<file path="src/rtl/logic_unit_pipe.sv">
// Pipelined bitwise logic unit: eight ops, WIDTH-bit operands,
// STAGES-deep register pipe with valid/ready back-pressure.
module logic_unit_pipe #(
  parameter int WIDTH  = 32,
  parameter int STAGES = 2
) (
  input  logic             clk_i,
  input  logic             rst_i,
  input  logic             in_valid_i,
  output logic             in_ready_o,
  input  logic [2:0]       op_i,
  input  logic [WIDTH-1:0] a_i,
  input  logic [WIDTH-1:0] b_i,
  output logic             out_valid_o,
  input  logic             out_ready_i,
  output logic [WIDTH-1:0] y_o,
  output logic             zero_o
);

  logic [STAGES-1:0] vld_q;
  logic [WIDTH-1:0]  res_q [STAGES];
  logic [WIDTH-1:0]  res_d;
  logic              adv;

  always_comb begin
    res_d = '0;
    unique case (op_i)
      3'b000: res_d = a_i & b_i;
      3'b001: res_d = a_i | b_i;
      3'b010: res_d = a_i ^ b_i;
      3'b011: res_d = ~(a_i | b_i);
      3'b100: res_d = a_i & ~b_i;
      3'b101: res_d = ~(a_i ^ b_i);
      3'b110: res_d = a_i;
      3'b111: res_d = '0;
      default: res_d = '0;
    endcase
  end

  // The whole pipe moves in lockstep; a full tail blocks everything.
  assign adv        = out_ready_i | ~vld_q[STAGES-1];
  assign in_ready_o = adv;

  always_ff @(posedge clk_i or posedge rst_i) begin
    if (rst_i) begin
      vld_q[0] <= 1'b0;
      res_q[0] <= '0;
    end else if (adv) begin
      vld_q[0] <= in_valid_i;
      res_q[0] <= in_valid_i ? res_d : '0;
    end
  end

  for (genvar g = 1; g < STAGES; g++) begin : g_stage
    always_ff @(posedge clk_i or posedge rst_i) begin
      if (rst_i) begin
        vld_q[g] <= 1'b0;
        res_q[g] <= '0;
      end else if (adv) begin
        vld_q[g] <= vld_q[g-1];
        res_q[g] <= res_q[g-1];
      end
    end
  end

  assign out_valid_o = vld_q[STAGES-1];
  assign y_o         = res_q[STAGES-1];
  assign zero_o      = out_valid_o & (y_o == '0);

endmodule

</file>
<file path="config.mk">
export PLATFORM = asap7
export DESIGN_NAME = logic_unit_pipe
export DESIGN_NICKNAME = d
export VERILOG_FILES = /design/src/rtl/logic_unit_pipe.sv
export SDC_FILE = /design/constraint.sdc
export NUM_CORES = 1
export LEC_CHECK = 0
export BUFFER_PORTS_ARGS = -buffer_cell BUFx4_ASAP7_75t_R
export CAP_MARGIN = 25
export CORE_MARGIN = 1
export CORE_UTILIZATION = 34
export CORNER = TC
export CTS_CLUSTER_DIAMETER = 15
export DETAILED_ROUTE_END_ITERATION = 8
export HOLD_SLACK_MARGIN = 2.0
export MAX_ROUTING_LAYER = M5
export REMOVE_ABC_BUFFERS = 1
export SLEW_MARGIN = 25
export SYNTH_ARGS = -nofsm -noshare
export SYNTH_HDL_FRONTEND = slang
export SYNTH_SLANG_ARGS = --single-unit
</file>
<file path="constraint.sdc">
# times in ps, capacitances in fF
create_clock -name clk_i -period 405 [get_ports clk_i]
set_clock_uncertainty 10 [all_clocks]
set_input_delay 40.5 -clock clk_i [delete_from_list [all_inputs] [get_ports clk_i]]
set_output_delay 40.5 -clock clk_i [all_outputs]
set_load 3 [all_outputs]
</file>
# ---- After elaboration in Yosys (flattened, before gate mapping)
# Index checks and enable logic that the tools add are counted.
# Widths: inputs -> output; s select.
dict set report totals {
  ff_bits 66
  latch_bits 0
  ram_bits 0
  mem_bits_ro 0
  out_inout_bits 35
  n_memories 0
}
dict set report op_classes {
  add_sub_neg 0
  multipliers 0
  div 0
  order_cmp 0
  eq_ne 7
  n_shift 0
  mux 2
  bitwise 10
  reduce_logical 2
}
# op n
set ops {}
lappend ops {{$pmux 32 s8} 1}
lappend ops {{$not 32->32} 3}
lappend ops {{$and 32x32->32} 2}
lappend ops {{$logic_not 32->1} 1}
lappend ops {{$mux 32} 1}
lappend ops {{$or 32x32->32} 1}
lappend ops {{$xor 32x32->32} 1}
lappend ops {{$eq 3x3->1 const B} 4}
lappend ops {{$eq 3x2->1 const B} 2}
lappend ops {{$eq 3x1->1 const B} 1}
lappend ops {{$logic_not 3->1} 1}
lappend ops {{$and 1x1->1} 1}
lappend ops {{$not 1->1} 1}
lappend ops {{$or 1x1->1} 1}

# ---- Longest topological paths before layout
# Gate-level depths: netlist of the first run.
dict set report logic_depth {
  ltp_word 4
  mapped_depth 8
  depth_no_buf 6
}

# ---- Least setup slack after synthesis of the first run
# OpenSTA, ideal clock, no wires.
dict set report synth_path {
  path_kind {reg2out}
  start {register res_q (netlist bit y_o[5])}
  end {output zero_o}
  t_arrival_ps 228.5
  required_time_ps 354.5
  slack_ps 126.0
  stages_incl_launch_ff 6
  cell_sequence {DFFASRHQNx1 AND4x1 AND5x1 AND4x1 AND4x1 AND4x1}
}
dict set report synth_between {
  elab_chain_len 2
}
# element line
set synth_lines {}
lappend synth_lines {{start: declaration} 21} ;# logic [WIDTH-1:0] res_q [STAGES];
lappend synth_lines {{start signal: indexed assignment} 61} ;# res_q[g] <= res_q[g-1];
lappend synth_lines {{$logic_not 32->1} 68} ;# assign zero_o = out_valid_o & (y_o == '0);
lappend synth_lines {{$and 1x1->1} 68}
lappend synth_lines {{end: declaration} 17} ;# output logic zero_o
# Every way passes these cells.

# ---- Worst setup path after layout of the first run
dict set report layout_path {
  start {register res_q (netlist bit y_o[4])}
  end {output zero_o}
}
# Same word-level chain as after synthesis.

==> results.md, run 1 <==
- Clock share of power: 23.0%
- Ys async rst share: 100.0%
- Synth warn: 1
- Endpoints failing setup: 0
- Startpoint Class: register
- H-tree level count: 3
- Fin. Hold Viols: 0
- Critical Path Sink Type: output pin
- Critical path start-end classification: register to output pin
- FF+latch area: 25.02 um^2
- GRT Util Overall: 9.213%
- Synthesis-to-layout area growth: 13.92%
- Pre-CTS setup slack: 83.92 ps
- Worst-Skew Late Latency: 64 ps
- Buffer depth of the longest clock path: 2
- Total CTS buffers: 9
- WP data required: 355 ps
- Max VDD drop: 2.841 mV
- Gate power share: 43.3%
- Sequential-to-total area share from yosys stat: 28.84%
- Via count: 6,366
- Max-slew violations: 0
- Avg Cell Area, Syn: 0.1289 um^2
- Clock root buffer: BUFx4
- Clk slew on worst S/H paths: 24 ps
- Core area: 249.5 um^2
- Tightest Pin Transition: 168.1 ps
- Gate Count Post-Synth: 673
- Final ANT Viol Nets: 0
- Gpl congestion: 0.5976
- Fillers: 1,279
- Synth Flop Type: DFFASRHQNx1
- Leakage power: 66.28 nW
- Rel. slew slack: 47.46%
- RSZ-0062 raised after global routing: no
- Multi-input gate area in the final layout: 49.50 um^2
- Port bufs: 105
- Synthesized cell area: 86.75 um^2
- Layer with the highest usage: M2
- NetSw: 0.2371 mW
- Io pins: 106
- Die Y: 17.97 um
- Via density: 7.145
- Fmax: 2636 MHz
- Status: finished, final reports clean
- Total power draw: 0.6168 mW
- Share of layout cells above drive strength 1: 41.29%
- Sw Ratio: 38.44%
- Final wirelength: 1934 um
- First-pass iteration count of the detailed router: 4
- CTS tree: built
- M3 usage: 13.52%
- Worst Hold Class: input port to async pin
- Initial drt markers: 197
- CTS sink cnt: 66
- Antenna Cells: 0
- Initial core utilization: 34.77%
- Number of max-cap violations: 0
- # hold bufs at CTS: 0
- Vias in the first global route: 5,581
- GR Util M4: 1.019%
- DP HPWL: 1393 um
- Wire per inst: 2.171 um
- Sequential power share: 33.7%
- Cell variety after synth: 36
- Nets: 841
- Setup ws final: 25.62 ps
- Global route total overflow: 0
- Global-route wire length before repair: 2950 um
- Fin cells: 891
- Standard-cell rows: 58
- Period utilization: 93.68%
- WP data arrival: 329 ps
- Most frequent cells in the layout: BUFx4, INVx1, OA21x2, DFFASRHQNx1, TIEHIx1
- Pint: 0.3797 mW
- M2 global-route usage: 17.33%
- Synthesis-stage register bit count: 66
- PwrDens: 6242 nW/um^2
- CTS resizes: 0
- Most common cell after layout, fill and taps aside: BUFx4
- Setup bufs post-CTS: 0
- Die area: 323.0 um^2
- DIE WIDTH: 17.97 um
- CP max FO: 2
- Residual DRC: 0
- Crit path time final: 379.4 ps
- Post-placement cell count: 875
- Pin count of the biggest net entering global routing: 68
## worst paths after layout
check	from	to	slack, ps	depth (start not counted)
max in group asynchronous	rst_i	res_q[49]	275	3
min in group clk_i	a_i[25]	res_q[57]	25	4
setup reg to reg	out_valid_o	res_q[62]	123	4
hold / removal	rst_i	y_o[5]	4	2
hold reg to reg	vld_q[0]	out_valid_o	45	1
setup / recovery	y_o[4]	zero_o	26	6
## cells in the mapped netlist, types with 3 or more instances
library cell,n,area (um^2)
XNOR2x2,15,2.406
AOI221x1,16,3.266
BUFx3,12,1.050
XOR2x2,15,2.406
INVx1,88,3.849
BUFx12f,3,0.7873
AND4x1,24,2.449
AO21x1,17,1.487
AO222x2,16,2.799
NAND2x1,33,2.887
OAI21x1,15,1.750
BUFx6f,5,0.7290
OA211x2,16,1.866
BUFx2,75,5.468
OA21x2,78,7.961
AO221x1,31,4.520
AND2x2,4,0.3499
DFFASRHQNx1,66,25.02
NOR2x1,48,4.199
OR5x1,15,1.750
XNOR2x1,16,2.799
AO22x2,15,2.187
OR2x2,16,1.400
AND3x1,17,1.487
## worst max-delay path, cell delays in order (launching register included)
cell and delay (ps):
DFFASRHQNx1 62, AND4x1 35, AND5x1 44, AND4x1 33
AND4x1 33, AND4x1 31, BUFx4 27
## layout make-up
class | count | area share [%]
clock inverters | 6 | 0.7967
clock buffers | 10 | 1.136
flip-flops and latches | 66 | 25.32
inverters | 91 | 4.116
tie cells | 66 | 2.921
well taps | 116 | 3.423
multi-input cells | 419 | 50.09
repair buffers | 117 | 12.20
## cell families after synthesis
family	synth area share [%]
compound gates	30.29
fa+ha+maj	0.3025
simple gates	17.70
other cells	0.05042
flops	28.84
buf+inv	14.05
xor+xnor	8.773
## metrics by stage
stage	utilization (%)	cell area (um^2)	hold WS (ps)	setup TNS (ps)
4_1_cts	39.61	98.82	6.798	0
3_3_place_gp	38.85	96.91	45.63	0
3_5_place_dp	38.85	96.91	46.18	0
2_1_floorplan	-	81.44	43.90	-11244
5_1_grt	39.61	98.82	5.937	0
6_report	39.61	98.82	4.360	0
## power by group through the flow
stage,logic [mW],clock network (mW),registers [mW]
global placement,0.268,0,0.213
CTS,0.269,0.142,0.209
finish,0.267,0.142,0.208
detailed placement,0.269,0,0.213
global route,0.281,0.148,0.211
floorplan,0.175,0,0.209
## registers in the layout (all words and copies together), names as in the netlist
register     cells
res_q           32
y_o             32
out_valid_o      1
vld_q            1
## per-layer routing
metal	wire length, um	share of wire, %	vias up
M7	0	0	-
M6	0	0	0
M5	109	5.6	0
M4	105	5.4	90
M3	903	47	302
M2	816	42	3525
M1	-	-	2449
(Power assumes the default switching activity.)
==> run 2, diff against run 1 <==
==> constraint.sdc (replaced) <==
# times in ps, capacitances in fF
create_clock -name clk_i -period 405 [get_ports clk_i]
set_clock_uncertainty 10 [all_clocks]
set_input_delay 81 -clock clk_i [delete_from_list [all_inputs] [get_ports clk_i]]
set_output_delay 81 -clock clk_i [all_outputs]
set_load 3 [all_outputs]
==> run 2 against run 1 <==
Compared with the run above:
- the run now ends with setup timing unresolved
- non-clock buffer count is 5 higher
- sequential share of layout area hardly changed
- die area is the same
- final area is 0.16% higher
- register-to-register slack got worse by 12 ps
- combinational power barely moved
- via count down 0.60%
- sequential cell count unchanged
- highest routed layer unchanged
==> results.md, run 2 (synthesis gave the netlist of run 1 again) <==
- Failing checks: setup timing
- Clk slew on worst S/H paths: 24 ps (about the same)
- CTS sink cnt: 66 (unchanged)
- Fmax: 2423 MHz (-8.1%)
- CP max FO: 2 (unchanged)
- CTS tree: built
- Global route total overflow: 0 (unchanged)
- WP data arrival: 322 ps (-7 ps)
- Worst Hold Class: input port to async pin
- RSZ-0062 raised after global routing: yes
- Setup ws final: -7.775 ps (-33.39 ps)
- Rel. slew slack: 37.12% (-10 points)
- Worst reg2reg path endpoint: res_q[57]
- Layer with the highest usage: M2
- Most frequent cells in the layout: BUFx4, INVx1, OA21x2, DFFASRHQNx1, TIEHIx1
- Final ANT Viol Nets: 0 (unchanged)
- Critical Path Sink Type: output pin
- Design area: 98.98 um^2 (+0.16%)
- Fin cells: 896 (+0.56%)
- WP data required: 314 ps (-40 ps)
- Share of layout cells above drive strength 1: 41.67% (+0.38 points)
- M2 global-route usage: 17.27% (-0.064 points)
- GR Util M4: 1.528% (+0.51 points)
- Routed wl M3: 978 um (+8.3%)
- Most common cell after layout, fill and taps aside: BUFx4
- Via density: 7.063 (-1.2%)
- Post-placement cell count: 878 (+0.34%)
- GRT Util Overall: 9.581% (+0.37 points)
- PwrDens: 6144 nW/um^2 (-1.6%)
- R2r setup slk: 111 ps (-12 ps)
- R2r worst-path depth: 4 (unchanged)
- # hold bufs at CTS: 0 (unchanged)
- First-pass iteration count of the detailed router: 4 (unchanged)
- Area after DPL: 97.00 um^2 (about the same)
- Antenna Cells: 0 (unchanged)
- Initial core utilization: 34.77% (unchanged)
- Fillers: 1,303 (+1.9%)
- Port bufs: 105 (unchanged)
- Die area: 323.0 um^2 (unchanged)
- DP HPWL: 1435 um (+3.0%)
- Io pins: 106 (unchanged)
- Gpl congestion: 0.5906 (-1.2%)
- Total CTS buffers: 9 (unchanged)
- Via count: 6,328 (-0.60%)
- M3 usage: 14.80% (+1.3 points)
- Nets: 846 (+0.59%)
- WL M2: 783 um (-4.0%)
- Die Y: 17.97 um (unchanged)
- Startpoint Class: register
- Tightest Pin Transition: 201.2 ps (+33.09 ps)
- Final Util: 39.68% (+0.064 points)
- Pin count of the biggest net entering global routing: 68 (unchanged)
- Vias in the first global route: 5,754 (+3.1%)
- Synthesis-to-layout area growth: 14.10%
- Fin. Hold Viols: 0 (unchanged)
- Global-route wire length before repair: 3043 um (+3.2%)
- DIE WIDTH: 17.97 um (unchanged)
- Final wirelength: 1962 um (+1.4%)
- Max VDD drop: 2.113 mV (-26%)
- R2R Path Start: out_valid_o
- Period utilization: 101.9% (+8.2 points)
- H-tree level count: 3 (unchanged)
- Leakage power: 66.41 nW (+0.20%)
- M4 wire length: 115 um (+9.5%)
- Initial drt markers: 168 (-15%)
- CP Launch Point: y_o[5]
- Wire per inst: 2.190 um (+0.88%)
- Core area: 249.5 um^2 (unchanged)
- Buffer depth of the longest clock path: 2 (unchanged)
- Crit path time final: 412.8 ps (+33.39 ps)
- Worst-Skew Late Latency: 64 ps (about the same)
- Endpoints failing setup: 1 (+1)
- Number of max-cap violations: 0 (unchanged)
- Standard-cell rows: 58 (unchanged)
- Status: finished, violations left
- Clock root buffer: BUFx4
- Crit path to: zero_o
- Total power draw: 0.6082 mW (-1.4%)
- Critical path start-end classification: register to output pin
- Max-slew violations: 0 (unchanged)
- Residual DRC: 0 (unchanged)
[run 2: repair_timing]
action,in CTS,in global routing
hold endpoints to repair,0,0
pin swaps,3,1
cloned,0,0
resized for setup,2,0
setup buffers,1,1
endpoints found under the setup margin,1,1
[run 2: worst min path at each step]
stage,end,slack (ps)
final,y_o[1],41
after global routing,y_o[1],43
after CTS,y_o[1],43
after detailed placement,out_valid_o,47
after global placement,out_valid_o,46
after floorplan,out_valid_o,44
[run 2: critical path: stages (launching register included)]
cell and delay (ps):
DFFASRHQNx1 62, AND4x1 35, AND5x1 43, AND4x1 32, AND4x1 31, AND4x1 35, BUFx6f 20
[run 2: routing by layer]
metal	vias to the layer above	part of all wire (%)
M1	2461	-
M2	3477	40
M3	301	50
M4	89	5.9
M5	0	4.3
M6	0	0
M7	-	0
[run 2: layout make-up]
type	instances	area, um^2	area share [%]
Multi-Input combinational cell	419	49.50	50.01
Sequential cell	66	25.02	25.28
Timing Repair Buffer	122	12.36	12.49
Inverter	91	4.068	4.110
Tap cell	116	3.383	3.417
Tie cell	66	2.887	2.916
Clock buffer	9	0.9185	0.9280
Clock inverter	7	0.8456	0.8543
[run 2: where the power goes]
part	total (mW)	switching (mW)	internal [mW]
logic	0.269	0.133	0.136
registers	0.209	0.0230	0.186
clock network	0.130	0.0811	0.0494
total	0.608	0.237	0.371
[run 2: per-stage QoR]
step                hold slack, ps  TNS, ps  setup slack, ps
detailed placement           46.58        0            50.48
finish                       40.98   -7.775           -7.775
floorplan                    43.90   -11962           -277.5
CTS                          42.66   -12.81           -12.81
global placement             45.68        0            51.33
global route                 43.28   -21.79           -21.79
==> run 3, diff against run 2 <==
--- a/config.mk
+++ b/config.mk
@@ -7,9 +7,10 @@
 export LEC_CHECK = 0
 export BUFFER_PORTS_ARGS = -buffer_cell BUFx4_ASAP7_75t_R
 export CAP_MARGIN = 25
-export CORE_MARGIN = 1
+export CORE_MARGIN = 2
 export CORE_UTILIZATION = 34
 export CORNER = TC
+export CTS_BUF_LIST = BUFx8_ASAP7_75t_R BUFx16f_ASAP7_75t_R
 export CTS_CLUSTER_DIAMETER = 15
 export DETAILED_ROUTE_END_ITERATION = 8
 export HOLD_SLACK_MARGIN = 2.0
==> constraint.sdc (replaced) <==
# times in ps, capacitances in fF
create_clock -name clk_i -period 405 [get_ports clk_i]
set_clock_uncertainty 10 [all_clocks]
set_input_delay 0 -clock clk_i [delete_from_list [all_inputs] [get_ports clk_i]]
set_output_delay 0 -clock clk_i [all_outputs]
set_load 3 [all_outputs]
==> run 3 against run 2 <==
Compared with the run above:
- the flow now finishes without violations
- wire length increased by 6.0%
- sequential cell count did not move
- clock-buffer cell count is the same
- worst hold slack got worse by 41 ps
- via count up 3.0%
- first-iteration DRC count up 21%
- die area grew 23%
- utilization rose by 1.1 points
==> results.md, run 3 (synthesis gave the netlist of run 1 again) <==
- Critical Path Sink Type: output pin
- R2R Path Start: out_valid_o
- Gate power share: 41.7% (-2.5 points)
- Standard-cell rows: 58 (unchanged)
- Global route total overflow: 0 (unchanged)
- Buffer depth of the longest clock path: 2 (unchanged)
- Fin. Hold Viols: 0 (unchanged)
- Core area: 248.6 um^2 (-0.34%)
- CTS tree: built
- Tightest Pin Transition: 203.0 ps (+1.772 ps)
- Startpoint Class: register
- Leakage power: 69.77 nW (+5.1%)
- Final wirelength: 2079 um (+6.0%)
- Clock root buffer: BUFx8
- Worst reg2reg path endpoint: res_q[62]
- Post-Route Setup TNS: 0 ps (+7.775 ps)
- Critical path start-end classification: register to output pin
- Via density: 7.050 (-0.18%)
- CP max FO: 2 (unchanged)
- WP data required: 395 ps (+81 ps)
- CTS resizes: 0 (-2)
- Total CTS buffers: 9 (unchanged)
- Share of layout cells above drive strength 1: 43.76% (+2.1 points)
- Period utilization: 80.26% (-22 points)
- First-pass iteration count of the detailed router: 4 (unchanged)
- Total power draw: 0.6517 mW (+7.2%)
- Synthesis-to-layout area growth: 17.01%
- Via count: 6,521 (+3.0%)
- Hold_ws: 0.04024 ps (-40.94 ps)
- Worst-Skew Late Latency: 54 ps (-10 ps)
- Setup bufs post-CTS: 0 (-1)
- Initial drt markers: 203 (+21%)
- Port bufs: 105 (unchanged)
- DIE WIDTH: 19.97 um (+11%)
- Clk slew on worst S/H paths: 16 ps (-8 ps)
- Residual DRC: 0 (unchanged)
- PwrDens: 6420 nW/um^2 (+4.5%)
- R2r setup slk: 123 ps (+11 ps)
- H-tree level count: 3 (unchanged)
- Fillers: 1,296 (-0.54%)
- Worst Hold Class: input port to async pin
- CTS sink cnt: 66 (unchanged)
- R2r worst-path depth: 5 (+1)
- Final ANT Viol Nets: 0 (unchanged)
- Fmax: 3077 MHz (+27%)
- Most common cell after layout, fill and taps aside: BUFx4
- Max-slew violations: 0 (unchanged)
- WP data arrival: 315 ps (-7 ps)
- DP HPWL: 1483 um (+3.4%)
- Rel. slew slack: 36.57% (-0.55 points)
- NetSw: 0.2420 mW (+2.2%)
- Pint: 0.4096 mW (+10%)
- Nets: 875 (+3.4%)
- Sequential power share: 32.1% (-2.3 points)
- Pin count of the biggest net entering global routing: 68 (unchanged)
- Sw Ratio: 37.14% (-1.8 points)
- Antenna Cells: 0 (unchanged)
- Io pins: 106 (unchanged)
- Clock share of power: 26.2% (+4.7 points)
- Endpoints failing setup: 0 (-1)
- RSZ-0062 raised after global routing: no
- Number of max-cap violations: 0 (unchanged)
- Crit path time final: 325.0 ps (-87.74 ps)
- Most frequent cells in the layout: BUFx4, INVx1, OA21x2, DFFASRHQNx1, TIEHIx1
- FF+latch area: 25.02 um^2 (unchanged)
- Die area: 398.9 um^2 (+23%)
- Global-route wire length before repair: 3145 um (+3.4%)
- Gpl congestion: 0.6198 (+4.9%)
- GRT Util Overall: 7.870% (-1.7 points)
- Vias in the first global route: 5,661 (-1.6%)
- Die Y: 19.97 um (+11%)
- Multi-input gate area in the final layout: 49.50 um^2 (unchanged)
- Max VDD drop: 2.310 mV (+9.3%)
- Status: finished, final reports clean
- Wire per inst: 2.248 um (+2.6%)
- Initial core utilization: 34.89% (+0.12 points)
-- run 3: changes by cell type in the layout (fill, tap and decap cells not counted), sizes merged --
cell,previous run,this run
INV,97,98
BUF,131,160
CKINVDC,1,0
-- run 3: critical path, stage by stage (launching register included) --
cell	delay (ps)
DFFASRHQNx1	59
AND4x1	34
AND5x1	46
AND4x1	33
AND4x1	32
AND4x1	31
BUFx4	27
-- run 3: worst max path at each step --
| stage | from | to | slack, ps | cells past startpoint |
|---|---|---|---|---|
| finish | y_o[5] | zero_o | 80 | 6 |
| CTS | y_o[5] | zero_o | 75 | 6 |
| floorplan | out_valid_o | res_q[62] | -264 | 4 |
| global route | y_o[3] | zero_o | 67 | 6 |
| detailed placement | op_i[1] | res_q[51] | 110 | 6 |
| global placement | op_i[1] | res_q[51] | 110 | 6 |
-- run 3: power by group through the flow --
stage	logic, mW	clock network [mW]	registers [mW]
final	0.272	0.171	0.209
after global routing	0.286	0.179	0.211
after CTS	0.274	0.172	0.210
after detailed placement	0.269	0	0.213
after global placement	0.268	0	0.213
after floorplan	0.175	0	0.209
-- run 3: timing repair --
action,in CTS,in global routing
endpoints found under the hold margin,64,0
setup endpoints to repair,0,0
hold buffers,38,0
-- run 3: final cells by class --
cell class              count  area share [%]
tie cells                  66           2.844
clock buffers               9           1.551
clock inverters             7          0.6464
repair buffers            151           14.21
well taps                 116           3.332
inverters                  91           4.007
multi-input cells         419           48.76
flip-flops and latches     66           24.65
-- run 3: metrics by stage --
stage,worst slack [ps],std cells,util [%],instance area (um^2)
final,79.96,925,40.83,101.5
after global routing,67.01,925,40.83,101.5
after CTS,75.09,925,40.83,101.5
after detailed placement,110.4,871,38.82,96.51
after global placement,109.9,871,38.82,96.51
after floorplan,-264.0,642,-,81.44
-- run 3: layer usage --
layer / global-route usage (%) / vias to the layer above / routed length (um)
M1: - / 2517 / -
M7: - / - / 0
M3: 10.60 / 338 / 903
M4: 1.656 / 86 / 149
M2: 14.50 / 3580 / 872
M5: 3.085 / 0 / 153
M6: - / 0 / 0
